## config.mk

```make
export PLATFORM = ihp-sg13g2
export DESIGN_NAME = imm_encoder
export DESIGN_NICKNAME = d
export VERILOG_FILES = /design/src/rtl/imm_encoder.sv
export SDC_FILE = /design/constraint.sdc
export NUM_CORES = 1
export LEC_CHECK = 0
export BUFFER_PORTS_ARGS = -buffer_cell sg13g2_buf_2
export CAP_MARGIN = 10
export CORE_AREA = 25 25 177 135
export DETAILED_ROUTE_END_ITERATION = 8
export DIE_AREA = 0 0 202 160
export PLACE_DENSITY = 0.82
export SETUP_SLACK_MARGIN = 0.02
export SLEW_MARGIN = 20
export SYNTH_ARGS = -nofsm -noshare
export SYNTH_HDL_FRONTEND = slang
export SYNTH_SLANG_ARGS = --single-unit
export TNS_END_PERCENT = 10
```

## constraint.sdc

```tcl
create_clock -name clk_i -period 5.8 [get_ports clk_i]
set_clock_uncertainty 0.15 [all_clocks]
set_input_delay 1.16 -clock clk_i [delete_from_list [all_inputs] [get_ports clk_i]]
set_output_delay 1.16 -clock clk_i [all_outputs]
set_load 0.01 [all_outputs]
```

## src/rtl/imm_encoder.sv

```systemverilog
// imm_encoder: packs a 32-bit immediate into the RV32I I/S/B/U/J immediate fields of a base word.
// Two-stage valid/ready pipeline: S1 holds the accepted request, S2 holds the encoded result.
module imm_encoder #(
    parameter int DATA_WIDTH = 32,
    parameter int CNT_WIDTH  = 8
) (
    input  logic                  clk_i,
    input  logic                  rst_i,
    input  logic                  valid_i,
    output logic                  ready_o,
    input  logic [2:0]            ImmSrc_i,
    input  logic [DATA_WIDTH-1:0] Imm_i,
    input  logic [DATA_WIDTH-1:0] Base_i,
    output logic                  valid_o,
    input  logic                  ready_i,
    output logic [DATA_WIDTH-1:0] Instr_o,
    output logic                  Err_o,
    output logic [CNT_WIDTH-1:0]  ErrCnt_o
);

    localparam logic [2:0] SRC_I = 3'b000;
    localparam logic [2:0] SRC_B = 3'b001;
    localparam logic [2:0] SRC_S = 3'b010;
    localparam logic [2:0] SRC_U = 3'b011;
    localparam logic [2:0] SRC_J = 3'b100;

    logic                  s1_valid;
    logic [2:0]            s1_src;
    logic [DATA_WIDTH-1:0] s1_imm;
    logic [DATA_WIDTH-1:0] s1_base;

    logic                  s1_load;
    logic                  s2_load;
    logic                  out_fire;

    logic [DATA_WIDTH-1:0] enc_instr;
    logic                  enc_err;
    logic                  fits_11;
    logic                  fits_12;
    logic                  fits_20;

    assign s2_load  = s1_valid && (!valid_o || ready_i);
    assign ready_o  = !s1_valid || s2_load;
    assign s1_load  = valid_i && ready_o;
    assign out_fire = valid_o && ready_i;

    // Upper bits must be a pure sign extension of the field's top bit.
    assign fits_11 = (&s1_imm[31:11]) || !(|s1_imm[31:11]);
    assign fits_12 = (&s1_imm[31:12]) || !(|s1_imm[31:12]);
    assign fits_20 = (&s1_imm[31:20]) || !(|s1_imm[31:20]);

    always_comb begin
        enc_instr = s1_base;
        enc_err   = 1'b0;
        case (s1_src)
            SRC_I: begin
                enc_instr[31:20] = s1_imm[11:0];
                enc_err          = !fits_11;
            end
            SRC_S: begin
                enc_instr[31:25] = s1_imm[11:5];
                enc_instr[11:7]  = s1_imm[4:0];
                enc_err          = !fits_11;
            end
            SRC_B: begin
                enc_instr[31]    = s1_imm[12];
                enc_instr[30:25] = s1_imm[10:5];
                enc_instr[11:8]  = s1_imm[4:1];
                enc_instr[7]     = s1_imm[11];
                enc_err          = !fits_12 || s1_imm[0];
            end
            SRC_U: begin
                enc_instr[31:12] = s1_imm[31:12];
                enc_err          = |s1_imm[11:0];
            end
            SRC_J: begin
                enc_instr[31]    = s1_imm[20];
                enc_instr[30:21] = s1_imm[10:1];
                enc_instr[20]    = s1_imm[11];
                enc_instr[19:12] = s1_imm[19:12];
                enc_err          = !fits_20 || s1_imm[0];
            end
            default: begin
                enc_instr = s1_base;
                enc_err   = 1'b1;
            end
        endcase
    end

    always_ff @(posedge clk_i or posedge rst_i) begin
        if (rst_i) begin
            s1_valid <= 1'b0;
            s1_src   <= '0;
            s1_imm   <= '0;
            s1_base  <= '0;
        end else begin
            if (ready_o) begin
                s1_valid <= valid_i;
            end
            if (s1_load) begin
                s1_src  <= ImmSrc_i;
                s1_imm  <= Imm_i;
                s1_base <= Base_i;
            end
        end
    end

    always_ff @(posedge clk_i or posedge rst_i) begin
        if (rst_i) begin
            valid_o <= 1'b0;
            Instr_o <= '0;
            Err_o   <= 1'b0;
        end else if (s2_load) begin
            valid_o <= 1'b1;
            Instr_o <= enc_instr;
            Err_o   <= enc_err;
        end else if (out_fire) begin
            valid_o <= 1'b0;
        end
    end

    // Saturates at all-ones so a long error burst never reads back as a small count.
    always_ff @(posedge clk_i or posedge rst_i) begin
        if (rst_i) begin
            ErrCnt_o <= '0;
        end else if (out_fire && Err_o && !(&ErrCnt_o)) begin
            ErrCnt_o <= ErrCnt_o + CNT_WIDTH'(1);
        end
    end

endmodule

```

# Word level (Yosys, flattened, before mapping)

Index checks and enable logic that the tools add are counted.

Logic and storage cells: 53
Flip-flop bits (word level): 110

Multiplexer cells: 7
Reductions and logical operators: 33
Equal/unequal tests: 4
Add/subtract/negate cells: 1

Operator list:

| cell                                                 | count |
|---|---|
| case mux 7 bit (4 select lines)                      | 1 |
| OR reduction 12 bit                                  | 2 |
| AND reduction 21 bit                                 | 1 |
| OR reduction 21 bit                                  | 1 |
| AND reduction 20 bit                                 | 1 |
| OR reduction 20 bit                                  | 1 |
| case mux 5 bit (3 select lines)                      | 1 |
| AND reduction 12 bit                                 | 1 |
| case mux 5 bit (2 select lines)                      | 1 |
| logical NOT 1 bit                                    | 9 |
| adder 8 x 1 -> 8 bit (second input constant)         | 1 |
| two-way mux 8 bit                                    | 1 |
| AND reduction 8 bit                                  | 1 |
| logical OR 1 bit                                     | 7 |
| equality test 3 x 2 -> 1 bit (second input constant) | 2 |
| logical AND 1 bit                                    | 5 |
| case mux 1 bit (4 select lines)                      | 1 |
| OR reduction 2 bit                                   | 2 |
| equality test 3 x 1 -> 1 bit (second input constant) | 1 |
| equality test 3 bit (second input constant)          | 1 |
| logical NOT 3 bit                                    | 1 |
| two-way mux 1 bit                                    | 2 |
| nonzero test 2 bit                                   | 1 |

# Depth between registers and ports, before layout

Gate-level depths: netlist (run 1).

Depth in word-level cells: 6
Depth in mapped cells: 7

# Worst setup path before layout (run 1)

OpenSTA, ideal clock, no wires.

Path kind: in2out
Start: input ready_i
End: output ready_o
Path slack: 3.154 ns
Arrival: 1.336 ns
Path buffers: 0
Stages: 1
Cell sequence: nand3b_1

Longest elaborated chain between the ends: 3

Ends and longest elaborated chain:

| item              | RTL line | text |
|---|---|---|
| from (decl)       | 15       | `input logic ready_i,` |
| logical OR 1 bit  | 42       | `assign s2_load = s1_valid && (!valid_o \|\| ready_i);` |
| logical AND 1 bit | 42       |  |
| logical OR 1 bit  | 43       | `assign ready_o = !s1_valid \|\| s2_load;` |
| to (decl)         | 10       | `output logic ready_o,` |

Every way passes these cells.

# Worst setup path in the final report (run 1)

Same ends and word-level chain as after synthesis.

==> out/metrics.csv, run 1 <==
stage,metric,value,unit
cells_and_area,"commonest non-fill, non-tap cell in the layout",buf_2,
drt,Vias,3588,
setup_path,Worst path slowest cell,nand3b_1,
setup_path,max incr delay on CP,0.16,ns
setup_path,FF-to-FF End,s1_imm[25]$_DFFE_PP0P_,
timing,final setup fails,0,
cells_and_area,post-route cell area,10900,um^2
drt,Metal3 Wirelength,8.99,mm
die,CORE AREA,16000,um^2
clock_tree,H-tree levels,4,
global_routing,largest net degree at the start of global routing,17,
timing,post-layout worst setup margin,2.97,ns
clock_tree,TritonCTS clock tree,built,
die,cell row count,28,
setup_path,CP max FO,3,
logic_synthesis,"Avg Cell Area, Syn",23.7,um^2
clock_tree,number of buffers inserted by hold repair at cts,0,
logic_synthesis,Yosys warning total,1,
worst_hold_path,hold depth,1,
die,# Taps,0,
timing,unrepaired setup endpoints after global routing,false,
cells_and_area,"commonest cells after routing, fill and taps aside","buf_2 (113), dfrbpq_1 (110), mux2_1 (104)",
drt,wl on Metal2,9.48,mm
status,failing checks,max-fanout violations,
logic_synthesis,register bit total from synthesis,110,
placement,Buffers on Ports,113,
die,die area,32300,um^2
logic_synthesis,Synth cell types,35,
worst_hold_path,HP Class,reg -> reg,
drt,ANT nets after route,0,
timing,Slew HR,0.890,
cells_and_area,Fill cells,729,
pwr,Tot Pwr,0.00227,W
cells_and_area,Area Growth Syn to Fin,16.9,%
cells_and_area,Final Core Density,0.684,
global_routing,global route overflow,0,
setup_path,Critical Path AT,1.52,ns
drt,1st-iter DRT viols,225,
setup_path,WS Path Type,in -> out,
clock_tree,Longest Clk Path Bufs,2,
pwr,static leakage,401,nW
logic_synthesis,Post-Syn Instances,395,
pwr,power per cell area,208,nW/um^2
clock_tree,Post-CTS Setup Inserts,0,
global_routing,number of global-route vias before repair,3936,
setup_path,flop2flop setup slack,3.91,ns
logic_synthesis,Syn Nets,466,
die,die span in y,160,um
placement,Placed Area,10200,um^2
run,maxcap violations,0,
clock_tree,Clock Sinks,110,
drt,routed wire length,18.8,mm
drt,routed len/inst,34.3,um
die,starting density of the core,0.585,
drt,1st-pass router iterations,4,
die,die width,202,um
timing,Worst-Margin Slew,0.276,ns
placement,dpl ws,2.93,ns
global_routing,GR Util All Layers,0.0788,
pwr,"IR drop worst, VDD",1.59,mV
clock_tree,post-CTS resize count,0,
drt,Metal4 routed WL,352,um
timing,Final Cycle Share,0.488,
placement,DP HPWL,15.1,mm
timing,setup TNS,0,ns
setup_path,cell repeated most along the worst path,buf_2,
timing,final-report max-slew violation count,0,
cells_and_area,antenna diode count,0,
clock_tree,"Reg clk slew, reported paths",0.03,ns
setup_path,ordered cell list for the critical path,buf_2 -> nand3b_1 -> buf_2,
cells_and_area,share of layout cells above drive strength 1,0.254,
cells_and_area,number of nets in the layout,619,
drt,DR DRC count,0,
setup_path,CP endpoint kind,primary output,
clock_tree,CTS Buf Count,17,
timing,max frequency,0.353,GHz
logic_synthesis,"Seq/Total Area, Yosys",0.575,
global_routing,first-pass GRT wire length,29.1,mm
timing,minimum clock period,2.83,ns
setup_path,Required @ worst endpoint,4.49,ns
die,Ports,114,
setup_path,CP Launch Type,input port,
clock_tree,root buffer cell,buf_8,
worst_hold_path,WHS Endpoint,ErrCnt_o[5]$_DFFE_PP0P_,
global_routing,initial antenna violation count,0,
setup_path,reg-to-reg startpoint,s1_valid$_DFFE_PP0P_,
worst_hold_path,Hold Crit Start,ErrCnt_o[5]$_DFFE_PP0P_,
status,status,"complete, but fails checks",
timing,max-fanout violation count,1,
timing,endpoints failing hold,0,
setup_path,worst r2r path cells,7,
placement,gpl congestion,0.515,
drt,via density per instance,6.55,
logic_synthesis,post-synthesis cell area,9370,um^2
clock_tree,Worst-Skew Late Latency,0.30,ns
[area by class of cell]
cell class                 count  area, um^2  area share
inverter                       4        21.8     0.00199
timing repair buffer         159        1360       0.124
clock buffer                  17         749      0.0684
multi-input combinational    256        3420       0.312
sequential                   110        5390       0.492
clock inverter                 2        10.9    0.000994
[state kept, by name (all words and copies together), names as in the netlist]
signal and cells:
Err_o 1, s1_base 32, valid_o 1, s1_valid 1, s1_imm 32, ErrCnt_o 8, Instr_o 32, s1_src 3
[power breakdown]
part	internal, W	switching, W
clock	0.000414	0.000211
sequential	0.00122	0.0000822
combinational	0.000188	0.000160
total	0.00182	0.000453
[layer usage]
layer   up-vias  GRT usage  share of wire
Metal1     1817          -              -
Metal2     1687      0.186           0.50
Metal3       84      0.134           0.48
Metal4        0   0.000540          0.019
Metal5        -          0              0
[synthesized netlist by cell type (all sizes together)]
library cell,n,area [um^2]
nand4,5,54.4
or4,2,29.0
mux2,104,1890
xor2,4,58.1
or3,1,12.7
inv,4,21.8
nor2,7,54.4
a221oi,11,160
nand3,5,45.4
nor4,7,87.1
buf,25,537
and3,1,12.7
o21ai,20,181
nor2b,10,94.3
nand2b,10,96.2
nand3b,2,25.4
nor3,8,87.1
and2,3,27.2
nand2,28,210
xnor2,4,58.1
dfrbpq,110,5390
a21o,1,12.7
a22oi,6,65.1
a21oi,17,160
[how the worst max path moves through the flow]
stage	from	endpoint	cells after the start
final	ready_i	ready_o	3
after global routing	ready_i	ready_o	3
after CTS	ready_i	ready_o	3
after detailed placement	ready_i	s1_imm[26]$_DFFE_PP0P_	8
after global placement	ready_i	ready_o	3
after floorplan	rst_i	ErrCnt_o[0]$_DFFE_PP0P_	1
[worst max-delay path, delay by kind of cell]
| family | cells | cell delay, ns |
|---|---|---|
| buffers and inverters | 2 | 0.20 |
| AND/OR/NAND/NOR | 1 | 0.16 |
[through the flow]
step | hold WS (ns) | std cells
2_1_floorplan | 0.137 | 395
3_5_place_dp | 0.128 | 529
6_report | 0.134 | 548
3_3_place_gp | 0.122 | 529
5_1_grt | 0.149 | 548
4_1_cts | 0.136 | 548
[cells by family (layout without fill, tap and decap cells)]
logic type / Yosys count / count (layout) / share of synthesized area
AND/OR/NAND/NOR: 89 / 89 / 0.0893
flip-flops: 110 / 110 / 0.575
AO/OA/AOI/OAI: 55 / 55 / 0.0618
multiplexers: 104 / 104 / 0.201
XOR/XNOR: 8 / 8 / 0.0124
buffers and inverters: 29 / 182 / 0.0597
Power figures use the tool's default switching activity.
==> run 2, diff against run 1 <==
--- a/config.mk
+++ b/config.mk
@@ -7,10 +7,10 @@
 export LEC_CHECK = 0
 export BUFFER_PORTS_ARGS = -buffer_cell sg13g2_buf_2
 export CAP_MARGIN = 10
-export CORE_AREA = 25 25 177 135
+export CORE_AREA = 25 25 182 139
 export DETAILED_ROUTE_END_ITERATION = 8
-export DIE_AREA = 0 0 202 160
-export PLACE_DENSITY = 0.82
+export DIE_AREA = 0 0 207 164
+export PLACE_DENSITY = 0.77
 export SETUP_SLACK_MARGIN = 0.02
 export SLEW_MARGIN = 20
 export SYNTH_ARGS = -nofsm -noshare
==> constraint.sdc (replaced) <==
create_clock -name clk_i -period 2.9 [get_ports clk_i]
set_clock_uncertainty 0.15 [all_clocks]
set_input_delay 0.58 -clock clk_i [delete_from_list [all_inputs] [get_ports clk_i]]
set_output_delay 0.58 -clock clk_i [all_outputs]
set_load 0.01 [all_outputs]
==> run 2 against run 1 <==
Effect of this change:
- the flow still finishes with violations (max-fanout violations)
- critical path depth unchanged
- clock power increased by 98%
- routed wire length decreased by 0.89%
- critical path type unchanged
- largest cell class unchanged
- largest power group unchanged
==> out/metrics.csv, run 2 (synthesis gave the netlist of run 1 again) <==
stage,metric,value,unit,change
worst_hold_path,WHS Endpoint,Instr_o[21]$_DFFE_PP0P_,,
drt,1st-iter DRT viols,250,,+11%
die,die width,207,um,+2.5%
cells_and_area,"commonest non-fill, non-tap cell in the layout",buf_2,,
clock_tree,number of buffers inserted by hold repair at cts,0,,unchanged
drt,wl on Metal2,9.29,mm,-2.0%
clock_tree,Clock Sinks,110,,unchanged
placement,gpl congestion,0.538,,+4.4%
drt,via density per instance,6.44,,-1.7%
cells_and_area,share of layout cells above drive strength 1,0.256,,+0.00276
clock_tree,TritonCTS clock tree,built,,
clock_tree,H-tree levels,4,,unchanged
timing,max-fanout violation count,1,,unchanged
timing,endpoints failing hold,0,,unchanged
cells_and_area,"commonest cells after routing, fill and taps aside","buf_2 (113), dfrbpq_1 (110), mux2_1 (104)",,
die,CORE AREA,17200,um^2,+7.2%
drt,DR top layer,Metal4,,
placement,dpl ws,0.936,ns,-2.00 ns
drt,Metal4 routed WL,250,um,-29%
cells_and_area,area of the multi-input gates,3420,um^2,unchanged
clock_tree,root buffer cell,buf_8,,
timing,hold_ws,0.141,ns,+0.00737 ns
worst_hold_path,Hold Crit Start,Instr_o[21]$_DFFE_PP0P_,,
die,die span in y,164,um,+2.5%
worst_hold_path,HP Class,reg -> reg,,
global_routing,initial antenna violation count,0,,unchanged
global_routing,first-pass GRT wire length,28.3,mm,-2.8%
drt,routed wire length,18.6,mm,-0.89%
die,die area,33900,um^2,+5.0%
clock_tree,Worst-Skew Late Latency,0.30,ns,about the same
drt,1st-pass router iterations,4,,unchanged
global_routing,number of global-route vias before repair,3856,,-2.0%
placement,DP HPWL,15.2,mm,+0.48%
setup_path,Required @ worst endpoint,2.17,ns,-2.32 ns
setup_path,CP max FO,3,,unchanged
drt,DR DRC count,0,,unchanged
clock_tree,"Reg clk slew, reported paths",0.03,ns,about the same
cells_and_area,fin cells,546,,-0.36%
timing,unrepaired setup endpoints after global routing,false,,
setup_path,CP endpoint kind,primary output,,
setup_path,FF-to-FF End,s1_base[20]$_DFFE_PP0P_,,
timing,final-report max-slew violation count,0,,unchanged
cells_and_area,Top Registers,"Instr_o x32, s1_base x32, s1_imm x32",,
drt,Vias,3515,,-2.0%
placement,Buffers on Ports,113,,unchanged
worst_hold_path,hold depth,2,,+1
timing,max frequency,0.598,GHz,
clock_tree,Post-CTS Setup Inserts,0,,unchanged
global_routing,largest net degree at the start of global routing,17,,unchanged
cells_and_area,Final Core Density,0.638,,-0.0463
die,# Taps,0,,unchanged
pwr,static leakage,470,nW,+17%
run,maxcap violations,0,,unchanged
die,Ports,114,,unchanged
cells_and_area,Seq. cell area,5390,um^2,unchanged
cells_and_area,Area Growth Syn to Fin,16.8,%,about the same
die,starting density of the core,0.546,,-0.0392
timing,minimum clock period,1.67,ns,
drt,Metal3 Wirelength,9.11,mm,+1.4%
pwr,"IR drop worst, VDD",7.36,mV,+360%
cells_and_area,number of nets in the layout,617,,-0.32%
setup_path,flop2flop setup slack,1.37,ns,-2.54 ns
drt,routed len/inst,34.2,um,-0.53%
cells_and_area,antenna diode count,0,,unchanged
drt,ANT nets after route,0,,unchanged
timing,post-layout worst setup margin,1.23,ns,-1.74 ns
setup_path,Critical Path AT,0.94,ns,-0.58 ns
timing,Slew HR,0.895,,+0.00528
clock_tree,Longest Clk Path Bufs,2,,unchanged
status,failing checks,max-fanout violations,,
clock_tree,post-CTS resize count,0,,unchanged
global_routing,global route overflow,0,,unchanged
setup_path,CP Launch Type,input port,,
pwr,power per cell area,414,nW/um^2,+100%
die,cell row count,29,,+3.6%
setup_path,worst r2r path cells,5,,-2
setup_path,WS Path Type,in -> out,,
placement,DP Cell Count,527,,-0.38%
global_routing,GR Util All Layers,0.0756,,-0.00321
setup_path,reg-to-reg startpoint,s1_valid$_DFFE_PP0P_,,
timing,Final Cycle Share,0.577,,
timing,setup TNS,0,ns,unchanged
timing,final setup fails,0,,unchanged
cells_and_area,Fill cells,829,,+14%
clock_tree,CTS Buf Count,17,,unchanged
timing,Worst-Margin Slew,0.263,ns,-0.0132 ns
status,status,"complete, but fails checks",,
run 2: cell count changes in the layout (fill, tap and decap cells not counted):
cell / before / now
buf_1: 46 / 43
buf_4: 0 / 1
run 2: worst max-delay path, cell delays in order:
cell	delay, ns
buf_2	0.06
nand3b_1	0.16
buf_2	0.14
run 2: how the worst max path moves through the flow:
stage	cells past startpoint	slack, ns	to	from
final	3	1.23	ready_o	ready_i
after global routing	6	1.15	s1_base[1]$_DFFE_PP0P_	ready_i
after CTS	3	1.22	ready_o	ready_i
after detailed placement	6	0.94	s1_base[20]$_DFFE_PP0P_	ready_i
after global placement	6	1.02	s1_imm[22]$_DFFE_PP0P_	ready_i
after floorplan	1	0.07	ErrCnt_o[0]$_DFFE_PP0P_	rst_i
run 2: final cells by class:
class | instances | share of cell area
clock buffer | 17 | 0.0685
inverter | 4 | 0.00199
timing repair buffer | 157 | 0.124
multi-input combinational | 256 | 0.312
clock inverter | 2 | 0.000995
sequential | 110 | 0.493
run 2: per-stage QoR:
step           total power, W  instance area (um^2)
5_1_grt               0.00471                 10900
6_report              0.00453                 10900
3_3_place_gp          0.00328                 10200
4_1_cts               0.00456                 10900
2_1_floorplan         0.00305                  9370
3_5_place_dp          0.00331                 10200
run 2: power by group:
| part | internal, W | total, W | switching [W] |
|---|---|---|---|
| combinational | 0.000376 | 0.000689 | 0.000312 |
| clock | 0.000827 | 0.00124 | 0.000415 |
| sequential | 0.00244 | 0.00260 | 0.000165 |
| total | 0.00364 | 0.00453 | 0.000893 |
run 2: routing by layer:
layer / up-vias / GRT usage
Metal1: 1814 / -
Metal2: 1642 / 0.177
Metal3: 59 / 0.130
Metal4: 0 / 0
Metal5: - / 0
==> run 3, diff against run 2 <==
==> constraint.sdc (replaced) <==
create_clock -name clk_i -period 1.55 [get_ports clk_i]
set_clock_uncertainty 0.15 [all_clocks]
set_input_delay 0.31 -clock clk_i [delete_from_list [all_inputs] [get_ports clk_i]]
set_output_delay 0.31 -clock clk_i [all_outputs]
set_load 0.01 [all_outputs]
==> run 3 against run 2 <==
Effect of this change:
- the run still ends with max-fanout violations unresolved
- routed wire length shrank 0.62%
- design area increased by 1.1%
- sequential power rose by 87%
- flip-flop and latch count unchanged
- first-iteration DRC count increased by 1.6%
- non-clock buffer count grew 8
- sequential share of layout area decreased by 0.55 points
- via count is 1.3% higher
- worst hold slack lost 0.089 ns
- power grew 87%
- clock power is 87% higher
- critical path depth up 1
- critical endpoint is now Instr_o[15]$_DFFE_PP0P_
- largest cell class unchanged
- largest power group unchanged
- highest routed layer unchanged
==> out/metrics.csv, run 3 (synthesis gave the netlist of run 1 again) <==
stage,metric,value,unit,change
cells_and_area,"commonest cells after routing, fill and taps aside","buf_2 (123), dfrbpq_1 (110), mux2_1 (104)",,
die,Ports,114,,unchanged
setup_path,Critical Path Start,s1_src[1]$_DFFE_PP0P_,,
clock_tree,CTS Buf Count,17,,unchanged
timing,Slew HR,0.889,,-0.00664
drt,via density per instance,6.42,,-0.21%
die,starting density of the core,0.546,,unchanged
setup_path,Required @ worst endpoint,1.58,ns,-0.59 ns
timing,hold_ws,0.0522,ns,-0.0887 ns
timing,unrepaired setup endpoints after global routing,false,,
drt,routed wire length,18.5,mm,-0.62%
global_routing,first-pass GRT wire length,28.0,mm,-1.1%
clock_tree,TritonCTS clock tree,built,,
setup_path,ordered cell list for the critical path,nor2b_2 -> a21oi_2 -> mux2_1 -> mux2_1,,
timing,setup TNS,0,ns,unchanged
placement,DP HPWL,15.0,mm,-1.3%
setup_path,cell repeated most along the worst path,mux2_1,,
clock_tree,root buffer cell,buf_8,,
timing,max frequency,0.757,GHz,
timing,minimum clock period,1.32,ns,
global_routing,largest net degree at the start of global routing,17,,unchanged
timing,Worst-Margin Slew,0.279,ns,+0.0167 ns
setup_path,CP Launch Type,flip-flop,,
placement,gpl congestion,0.535,,-0.58%
clock_tree,Post-CTS Setup Inserts,0,,unchanged
setup_path,reg-to-reg startpoint,s1_src[1]$_DFFE_PP0P_,,
setup_path,Critical Path AT,1.35,ns,+0.41 ns
pwr,power per cell area,767,nW/um^2,+85%
placement,Buffers on Ports,113,,unchanged
setup_path,flop2flop setup slack,0.23,ns,-1.14 ns
cells_and_area,number of nets in the layout,625,,+1.3%
die,CORE AREA,17200,um^2,unchanged
cells_and_area,share of layout cells above drive strength 1,0.276,,+0.0198
global_routing,initial antenna violation count,0,,unchanged
clock_tree,Longest Clk Path Bufs,2,,unchanged
cells_and_area,Fill cells,784,,-5.4%
clock_tree,"Reg clk slew, reported paths",0.03,ns,about the same
worst_hold_path,Hold Crit Start,Base_i[4],,
drt,routed len/inst,33.5,um,-2.1%
pwr,"IR drop worst, VDD",10.9,mV,+48%
drt,Vias,3559,,+1.3%
timing,final setup fails,0,,unchanged
drt,ANT nets after route,0,,unchanged
placement,dpl ws,0.133,ns,-0.802 ns
setup_path,WS Path Type,reg -> reg,,
timing,Final Cycle Share,0.852,,
worst_hold_path,HP Class,in -> reg,,
drt,1st-iter DRT viols,254,,+1.6%
cells_and_area,Top Registers,"Instr_o x32, s1_base x32, s1_imm x32",,
run,maxcap violations,0,,unchanged
cells_and_area,antenna diode count,0,,unchanged
global_routing,number of global-route vias before repair,3935,,+2.0%
setup_path,CP max FO,8,,+5
setup_path,Buf/Inv on CP,0,,-2
drt,1st-pass router iterations,4,,unchanged
global_routing,global route overflow,0,,unchanged
clock_tree,Clock Sinks,110,,unchanged
pwr,static leakage,473,nW,+0.60%
status,failing checks,max-fanout violations,,
clock_tree,Worst-Skew Late Latency,0.30,ns,about the same
placement,DP Cell Count,535,,+1.5%
timing,max-fanout violation count,1,,unchanged
clock_tree,H-tree levels,4,,unchanged
timing,final-report max-slew violation count,0,,unchanged
timing,post-layout worst setup margin,0.230,ns,-0.998 ns
clock_tree,post-CTS resize count,0,,unchanged
setup_path,max incr delay on CP,0.27,ns,+0.11 ns
drt,DR DRC count,0,,unchanged
die,# Taps,0,,unchanged
setup_path,"CP delay by family, top",multiplexers,,
die,cell row count,29,,unchanged
die,die span in y,164,um,unchanged
cells_and_area,fin cells,554,,+1.5%
die,die area,33900,um^2,unchanged
status,status,"complete, but fails checks",,
cells_and_area,"commonest non-fill, non-tap cell in the layout",buf_2,,
setup_path,CP endpoint kind,flip-flop,,
setup_path,Worst path slowest cell,nor2b_2,,
clock_tree,number of buffers inserted by hold repair at cts,0,,unchanged
global_routing,GR Util All Layers,0.0742,,-0.00136
cells_and_area,Area Growth Syn to Fin,18.1,%,
die,die width,207,um,unchanged
timing,endpoints failing hold,0,,unchanged
[run 3: changes by cell type in the layout (fill, tap and decap cells not counted), sizes merged]
| cell | previous run | this run |
|---|---|---|
| buf | 174 | 182 |
[run 3: layout make-up]
class                   instances  area [um^2]  share of cell area
repair buffers                165         1470               0.133
inverters                       4         27.2             0.00246
flip-flops and latches        110         5390               0.487
multi-input cells             256         3420               0.309
clock inverters                 2         10.9            0.000984
clock buffers                  17          749              0.0677
[run 3: routing by layer]
metal | routed length [um] | global-route usage | vias to the layer above | share of wire
Metal1 | - | - | 1831 | -
Metal2 | 8760 | 0.167 | 1630 | 0.47
Metal3 | 9300 | 0.133 | 98 | 0.50
Metal4 | 477 | 0.000396 | 0 | 0.026
Metal5 | 0 | 0 | - | 0
[run 3: path summary, 6_finish.rpt]
| check | end | cells after the start |
|---|---|---|
| min in group asynchronous | Instr_o[16]$_DFFE_PP0P_ | 2 |
| hold reg to reg | Instr_o[29]$_DFFE_PP0P_ | 2 |
| setup / recovery | Instr_o[15]$_DFFE_PP0P_ | 4 |
| hold / removal | s1_base[4]$_DFFE_PP0P_ | 2 |
| max in group asynchronous | Instr_o[30]$_DFFE_PP0P_ | 4 |
| setup reg to reg | Instr_o[15]$_DFFE_PP0P_ | 4 |
[run 3: stage by stage]
| stage | instance area [um^2] | total power (W) | util |
|---|---|---|---|
| after detailed placement | 10300 | 0.00620 | 0.601 |
| final | 11100 | 0.00849 | 0.645 |
| after floorplan | 9370 | 0.00569 | - |
| after CTS | 11100 | 0.00853 | 0.645 |
| after global placement | 10300 | 0.00616 | 0.601 |
| after global routing | 11100 | 0.00882 | 0.645 |
[run 3: power by group]
| part | internal [W] | switching (W) |
|---|---|---|
| sequential | 0.00456 | 0.000311 |
| combinational | 0.000722 | 0.000581 |
| clock | 0.00155 | 0.000769 |
